===== config.mk =====
export PLATFORM = ihp-sg13g2
export DESIGN_NAME = alu_result_retire
export DESIGN_NICKNAME = d
export VERILOG_FILES = /design/src/rtl/alu_result_retire.sv
export SDC_FILE = /design/constraint.sdc
export NUM_CORES = 1
export LEC_CHECK = 0
export CAP_MARGIN = 10
export CORE_AREA = 24 24 179 182
export CTS_CLUSTER_SIZE = 5
export DETAILED_ROUTE_END_ITERATION = 16
export DIE_AREA = 0 0 203 206
export DONT_BUFFER_PORTS = 1
export PLACE_DENSITY = 0.76
export SYNTH_ARGS = -nofsm -noshare
export SYNTH_HDL_FRONTEND = slang
export SYNTH_SLANG_ARGS = --single-unit

===== constraint.sdc =====
create_clock -name clk -period 2.78 [get_ports clk]
set_input_delay 0.278 -clock clk [delete_from_list [all_inputs] [get_ports clk]]
set_output_delay 0.278 -clock clk [all_outputs]
set_load 0.1 [all_outputs]

===== src/rtl/alu_result_retire.sv =====
// Retire stage behind the ALU. Buffers ALU results in a small in-order FIFO and
// retires them to the register-file write port. A taken branch at the head
// issues a one-cycle PC redirect and flushes everything younger.
module alu_result_retire #(
    parameter int DATA_W    = 32,
    parameter int RF_ADDR_W = 5,
    parameter int PC_W      = 10,
    parameter int DEPTH     = 2,
    parameter int CNT_W     = 16
) (
    input  logic                 clk,
    input  logic                 reset,
    input  logic                 valid_i,
    output logic                 ready_o,
    input  logic [DATA_W-1:0]    result_i,
    input  logic                 jump_now_i,
    input  logic                 wen_i,
    input  logic [RF_ADDR_W-1:0] waddr_i,
    input  logic [PC_W-1:0]      target_i,
    output logic                 rf_wen_o,
    output logic [RF_ADDR_W-1:0] rf_waddr_o,
    output logic [DATA_W-1:0]    rf_wdata_o,
    input  logic                 rf_gnt_i,
    output logic                 redirect_o,
    output logic [PC_W-1:0]      pc_target_o,
    output logic                 flush_o,
    output logic [CNT_W-1:0]     retired_cnt_o,
    output logic [CNT_W-1:0]     flushed_cnt_o
);

    localparam int PTR_W  = $clog2(DEPTH);
    localparam int CNT_FW = PTR_W + 1;
    localparam logic [CNT_FW-1:0] FULL_COUNT = CNT_FW'(DEPTH);

    typedef struct packed {
        logic [DATA_W-1:0]    result;
        logic                 jump;
        logic                 wen;
        logic [RF_ADDR_W-1:0] waddr;
        logic [PC_W-1:0]      target;
    } entry_t;

    entry_t              fifo_mem [DEPTH];
    logic [PTR_W-1:0]    wr_ptr;
    logic [PTR_W-1:0]    rd_ptr;
    logic [CNT_FW-1:0]   count;
    logic [CNT_W-1:0]    retired_cnt;
    logic [CNT_W-1:0]    flushed_cnt;

    entry_t              in_entry;
    entry_t              head;
    logic                head_valid;
    logic                push;
    logic                retire;
    logic                flush;
    logic [CNT_FW-1:0]   discard_num;

    // Saturating add for the statistics counters: sticks at all-ones.
    function automatic logic [CNT_W-1:0] sat_add(input logic [CNT_W-1:0]  a,
                                                 input logic [CNT_FW-1:0] b);
        logic [CNT_W:0] sum;
        sum = {1'b0, a} + (CNT_W+1)'(b);
        return sum[CNT_W] ? '1 : sum[CNT_W-1:0];
    endfunction

    // ready_o depends on registered count only, so no path from valid_i or rf_gnt_i.
    assign ready_o = (count != FULL_COUNT);

    // Handshake and retire decisions; everything is suppressed in the reset cycle.
    always_comb begin
        // NOTE: every always_comb output gets a default first so no latch is inferred.
        in_entry        = '0;
        in_entry.result = result_i;
        in_entry.jump   = jump_now_i;
        in_entry.wen    = wen_i;
        in_entry.waddr  = waddr_i;
        in_entry.target = target_i;
        head            = fifo_mem[rd_ptr];
        head_valid      = (count != '0);
        push            = valid_i & ready_o;
        retire          = ~reset & head_valid & (~head.wen | rf_gnt_i);
        flush           = retire & head.jump;
        discard_num     = '0;
        if (flush) begin
            // Younger buffered entries plus a push landing in the same cycle.
            discard_num = count - CNT_FW'(1) + CNT_FW'(push);
        end
    end

    // Head-of-FIFO outputs toward the register file and fetch.
    always_comb begin
        rf_wen_o    = 1'b0;
        rf_waddr_o  = '0;
        rf_wdata_o  = '0;
        redirect_o  = flush;
        flush_o     = flush;
        pc_target_o = '0;
        if (~reset && head_valid) begin
            rf_wen_o   = head.wen;
            rf_waddr_o = head.waddr;
            rf_wdata_o = head.result;
        end
        if (flush) begin
            pc_target_o = head.target;
        end
    end

    // Entry storage: written on every accepted push.
    always_ff @(posedge clk) begin
        // NOTE: storage is not reset; the pointers and count alone decide what is valid.
        if (push) begin
            fifo_mem[wr_ptr] <= in_entry;
        end
    end

    // Pointer, occupancy and statistics state.
    always_ff @(posedge clk) begin
        // NOTE: sequential state uses non-blocking assignments so all registers update together.
        if (reset) begin
            wr_ptr      <= '0;
            rd_ptr      <= '0;
            count       <= '0;
            retired_cnt <= '0;
            flushed_cnt <= '0;
        end else begin
            if (flush) begin
                wr_ptr <= '0;
                rd_ptr <= '0;
                count  <= '0;
            end else begin
                if (push) begin
                    wr_ptr <= wr_ptr + 1'b1;
                end
                if (retire) begin
                    rd_ptr <= rd_ptr + 1'b1;
                end
                count <= count + CNT_FW'(push) - CNT_FW'(retire);
            end
            if (retire) begin
                retired_cnt <= sat_add(retired_cnt, CNT_FW'(1));
            end
            if (flush) begin
                flushed_cnt <= sat_add(flushed_cnt, discard_num);
            end
        end
    end

    assign retired_cnt_o = retired_cnt;
    assign flushed_cnt_o = flushed_cnt;

    a_count_bound: assert property (@(posedge clk) disable iff (reset)
        count <= FULL_COUNT);
    a_push_ready: assert property (@(posedge clk) disable iff (reset)
        push |-> (count != FULL_COUNT));
    a_redirect_flush: assert property (@(posedge clk)
        redirect_o |-> flush_o);

endmodule


==> impl_metrics.yaml, run 1 <==
outcome:
  status: "complete, but fails checks"
  violations: "max-fanout violations"
sta:
  fin_crit_sh_pct: 87.0
  rsz0062_at_grt: "no"
  tightest_slew_ns: 0.531
  drv_fanout: 1
  setup_violations: 0
  max_freq_mhz: 414
  fin_crit_ns: 2.42
  hold_viol: 0
  setup_tns_ns: 0
  slew-limit-headroom_pct: 78.8
  fin_skew_ns: 0.00433
  slew_viol_final: 0
floorplanning:
  core_sq_um: 24000
  ios: 136
  die_area_sq_um: 41800
  chipHeight_um: 206
  tap_cells: 0
  rows: 41
  initial_core_util_pct: 49.9
  die_w_um: 203
synthesis:
  syn_area_sq_um: 12000
  ys_warn_count: 1
  synth_cell_types: 29
  synth_flop_cell: "dfrbpq_1"
  ys_top_cells_by_count: "dfrbpq_1, mux2_1, a21oi_1"
  yosysSeqAreaShare_pct: 55.3
  post-synth-top-count-cell: "dfrbpq_1"
  syn_area_per_cell_sq_um: 19.5
  synth_area_leaders: "dfrbpq_1, mux2_1, a21oi_1"
  synth_top_area_cell: "dfrbpq_1"
  yosys.area.top_type_share_pct: 55.3
  yosys_register_bits: 135
  synth_cells: 614
worst_setup_path:
  critical_path_required_ns: 2.50
  slowest_delay_ns: 0.40
  critPathArrivalTime_ns: 2.14
  crit_fanout: 8
  crit_chain: "mux2_1, a221oi_1, nand2_1, buf_1, inv_1, buf_8"
  end_kind: "output pin"
  path_buf_inv: 3
  slowest_stage: "a221oi_1"
  path_class: "reg2out"
  start_kind: "register"
  crit_family: "buffers and inverters"
clock_network:
  clkSinkCount: 135
  numCtsBuffers: 49
  clk_pin_slew_ns: 0.02
  cts-htree-levels: 5
  cts_tree: "built"
  root_buffer: "buf_8"
  clock_latency_ns: 0.36
  clockBufferDepth: 3
cells_and_area:
  post-route-util_pct: 61.9
  fin_nets: 903
  syn_to_final_growth_pct: 24.0
  drive_above_1_share_pct: 7.25
  antenna_cells: 0
global_route:
  grt_pass1_vias: 4996
  grt_max_degree: 31
  grt-ovfl-total: 0
  antenna_found_initial: 0
  top_usage_layer: "Metal2"
  metal3_usage_pct: 11.1
  grt_util_all_layers_pct: 7.47
  grt_first_pass_wirelength_um: 35700
  metal2_usage_pct: 19.6
  gr-usage-metal4_pct: 0.170
pwr:
  max-vdd-ir-drop_mv: 3.77
  total_power_mw: 6.32
  p_leak_nw: 680
  cellPowerDensity_nw_per_um2: 426
run:
  max-cap-violations: 0
place:
  routabilityCongestion: 0.519
  dp_hpwl_um: 18500
  numPortBuffers: 0
detailed_routing:
  wl_per_cell_um: 27.6
  ant_nets: 0
  initialDrtViolationCount: 202
  vias: 4911
  routed_wl_um: 23600
  drtPass1Iterations: 4
  viasPerCell: 5.74
  drc: 0
worst_hold_path:
  hold_class: "in2reg"
[registers in the layout, indices dropped and copies added (netlist names), named ones only]
signal / flops
fifo_mem: 98
flushed_cnt_o: 16
retired_cnt_o: 16
count: 2
rd_ptr: 1
wr_ptr: 1
[per-layer routing]
| metal | routed length (um) | share of wire [%] | vias up |
|---|---|---|---|
| Metal5 | 0 | 0 | - |
| Metal4 | 485 | 2.1 | 0 |
| Metal3 | 9810 | 42 | 92 |
| Metal2 | 13300 | 56 | 2251 |
| Metal1 | - | - | 2568 |
[power by group]
part / internal, mW / switching [mW] / total, mW
clock network: 1.71 / 0.697 / 2.41
logic: 0.314 / 0.362 / 0.676
registers: 3.10 / 0.138 / 3.24
total: 5.12 / 1.20 / 6.32
[layout by cell type, fill, tap and decap left out, types with 3 or more instances in the layout]
cell type | synthesis | routed
buf_16 | 0 | 16
and2_1 | 14 | 14
nor3_1 | 11 | 11
inv_1 | 14 | 21
buf_1 | 35 | 90
xor2_1 | 5 | 5
buf_2 | 9 | 3
nand2_1 | 17 | 17
buf_4 | 4 | 7
nand3_1 | 13 | 13
and4_1 | 14 | 14
buf_8 | 3 | 34
tiehi | 1 | 135
o21ai_1 | 4 | 4
nor2b_1 | 53 | 53
dfrbpq_1 | 135 | 135
a21oi_1 | 78 | 78
and3_1 | 7 | 7
a221oi_1 | 7 | 7
nand4_1 | 13 | 13
nor2_1 | 58 | 58
mux2_1 | 106 | 106
xnor2_1 | 3 | 3
[final timing paths]
check        slack [ns]                              to  depth (start not counted)                       from
min reg2reg        0.31       fifo_mem[0][23]$_DFFE_PP_                          1  fifo_mem[0][23]$_DFFE_PP_
max                0.36                      redirect_o                          6                   register
max reg2reg        0.84   flushed_cnt_o[2]$_SDFFE_PP0P_                          7                   register
min                0.03  retired_cnt_o[14]$_SDFFE_PP0P_                          2                      reset
[per-stage QoR]
stage / hold WS, ns / cells / cell area, sq um / setup slack (ns)
after floorplan: 0.297 / 748 / 12900 / 0.957
after global placement: 0.306 / 793 / 13200 / 0.797
after detailed placement: 0.309 / 793 / 13200 / 0.735
after CTS: 0.0120 / 850 / 14800 / 0.317
after global routing: 0.00649 / 855 / 14800 / 0.137
final: 0.0303 / 855 / 14800 / 0.363
[area by class of cell]
cell class	instances	area (sq um)
Tie cell	135	980
Sequential cell	135	6610
Clock inverter	7	38.1
Inverter	14	76.2
Timing Repair Buffer	102	822
Multi-Input combinational cell	413	4790
Clock buffer	49	1500
Fill cell	1161	9130
[repair_timing]
action                     4_1_cts  5_1_grt
hold buffers                     1        0
setup buffers                    0        0
setup endpoints to repair        0        0
hold endpoints to repair        30        0
resized for setup                0        0
[kinds of logic (layout without fill, tap and decap cells)]
logic type	count (synthesis)	count (layout)	synth area share (%)
simple gates	209	209	15.9
flops	135	135	55.3
mux	106	106	16.1
compound gates	90	90	7.18
buf+inv	65	172	4.52
xor+xnor	8	8	0.971
other cells	1	135	0.0607
Power figures use the tool's default switching activity.
==> inputs of run 2 (changes only) <==
--- a/config.mk
+++ b/config.mk
@@ -6,10 +6,10 @@
 export NUM_CORES = 1
 export LEC_CHECK = 0
 export CAP_MARGIN = 10
-export CORE_AREA = 24 24 179 182
+export CORE_AREA = 24 24 162 200
 export CTS_CLUSTER_SIZE = 5
 export DETAILED_ROUTE_END_ITERATION = 16
-export DIE_AREA = 0 0 203 206
+export DIE_AREA = 0 0 186 224
 export DONT_BUFFER_PORTS = 1
 export PLACE_DENSITY = 0.76
 export SYNTH_ARGS = -nofsm -noshare
==> impl_metrics.yaml, run 2 (synthesis results as in run 1) <==
global_route:
  antenna_found_initial: 0
  grt_util_all_layers_pct: 7.58
  grt_pass1_vias: 5076
  grt-ovfl-total: 0
  grt_first_pass_wirelength_um: 36200
  grt_max_degree: 31
sta:
  max_freq_mhz: 427
  setup_violations: 0
  fin_skew_ns: 0.00477
  rsz0062_at_grt: "no"
  drv_fanout: 1
  slew_viol_final: 0
  setup_tns_ns: 0
  slew-limit-headroom_pct: 78.4
  layout_setup_ws_ns: 0.440
  tightest_slew_ns: 0.542
  hold_viol: 0
  fin_crit_ns: 2.34
  fin_crit_sh_pct: 84.2
pwr:
  cellPowerDensity_nw_per_um2: 428
  p_leak_nw: 655
  max-vdd-ir-drop_mv: 4.62
worst_setup_path:
  path_class: "reg2out"
  critical_path_required_ns: 2.50
  end_kind: "output pin"
  start_kind: "register"
  reg2regPathDepth: 7
  crit_fanout: 8
  critPathArrivalTime_ns: 2.06
  r2r_end: "flushed_cnt_o[2]$_SDFFE_PP0P_"
  ff2ff_setup_slack_ns: 0.74
clock_network:
  clk_pin_slew_ns: 0.03
  cts-htree-levels: 5
  clkSinkCount: 135
  numCtsBuffers: 49
  root_buffer: "buf_8"
  clock_latency_ns: 0.36
  holdBufCountCts: 1
  post_cts_resized: 0
  postCtsSetupBuffers: 0
  clockBufferDepth: 3
  cts_tree: "built"
detailed_routing:
  wl_per_cell_um: 27.8
  vias: 4937
  viasPerCell: 5.77
  ant_nets: 0
  drtPass1Iterations: 4
  routed_wl_um: 23800
  drc: 0
  initialDrtViolationCount: 258
worst_hold_path:
  hold_start: "reset"
  hold_class: "in2reg"
  whs_path_depth: 2
  whs_endpoint: "retired_cnt_o[7]$_SDFFE_PP0P_"
cells_and_area:
  syn_to_final_growth_pct: 23.7
  largest-register: "fifo_mem"
  largest_reg_flops: 98
  drive_above_1_share_pct: 7.49
  fin_nets: 903
  final_cell_mix: "dfrbpq_1, tiehi, mux2_1"
  antenna_cells: 0
floorplanning:
  rows: 45
  die_area_sq_um: 41700
  tap_cells: 0
  chipHeight_um: 224
  ios: 136
  die_w_um: 186
  initial_core_util_pct: 51.0
  core_sq_um: 23400
outcome:
  violations: "max-fanout violations"
  status: "complete, but fails checks"
run:
  max-cap-violations: 0
place:
  numPortBuffers: 0
  routabilityCongestion: 0.519
  dp_slack_ns: 0.753
  dp_hpwl_um: 17900
-- run 2: changes by cell type in the layout (fill, tap and decap cells not counted) --
cell   before  now
buf_1      90   88
buf_8      34   33
buf_4       7    1
buf_2       3   12
-- run 2: worst max path at each step --
stage	startpoint	end	slack, ns	depth (start not counted)
after floorplan	register	pc_target_o[0]	0.96	7
after global placement	register	flushed_cnt_o[2]$_SDFFE_PP0P_	0.88	7
after detailed placement	register	flushed_cnt_o[2]$_SDFFE_PP0P_	0.75	7
after CTS	register	pc_target_o[5]	0.40	6
after global routing	register	pc_target_o[4]	0.20	6
final	register	pc_target_o[5]	0.44	6
-- run 2: metrics by stage --
step | power (mW) | instances | utilization, % | hold WS, ns | instance area, sq um
after global placement | 3.88 | 793 | 56.3 | 0.306 | 13200
after global routing | 6.52 | 855 | 63.1 | 0.0112 | 14800
after floorplan | 3.78 | 748 | - | 0.297 | 12900
final | 6.33 | 855 | 63.1 | 0.0390 | 14800
after CTS | 6.35 | 850 | 62.9 | 0.0199 | 14700
after detailed placement | 3.91 | 793 | 56.3 | 0.307 | 13200
-- run 2: worst max-delay path, cell delays in order, from the launching register on --
cell and delay (ns):
dfrbpq_1 0.26, mux2_1 0.26, a221oi_1 0.39, nand2_1 0.25, buf_1 0.21, nor2_1 0.10, buf_2 0.23
-- run 2: cell type report --
class,instances,area (sq um)
repair buffers,102,778
clock buffers,49,1500
clock inverters,7,38.1
flip-flops and latches,135,6610
multi-input cells,413,4790
fillers,1080,8650
inverters,14,76.2
tie cells,135,980
-- run 2: power breakdown --
group | total (mW) | internal [mW] | switching, mW
Combinational | 0.677 | 0.312 | 0.366
Clock | 2.42 | 1.71 | 0.705
Sequential | 3.23 | 3.10 | 0.135
-- run 2: routing by layer --
metal	vias to the layer above	GRT usage (%)	wire (um)
Metal1	2574	-	-
Metal2	2304	19.9	13300
Metal3	59	11.3	10100
Metal4	0	0	314
Metal5	-	0	0
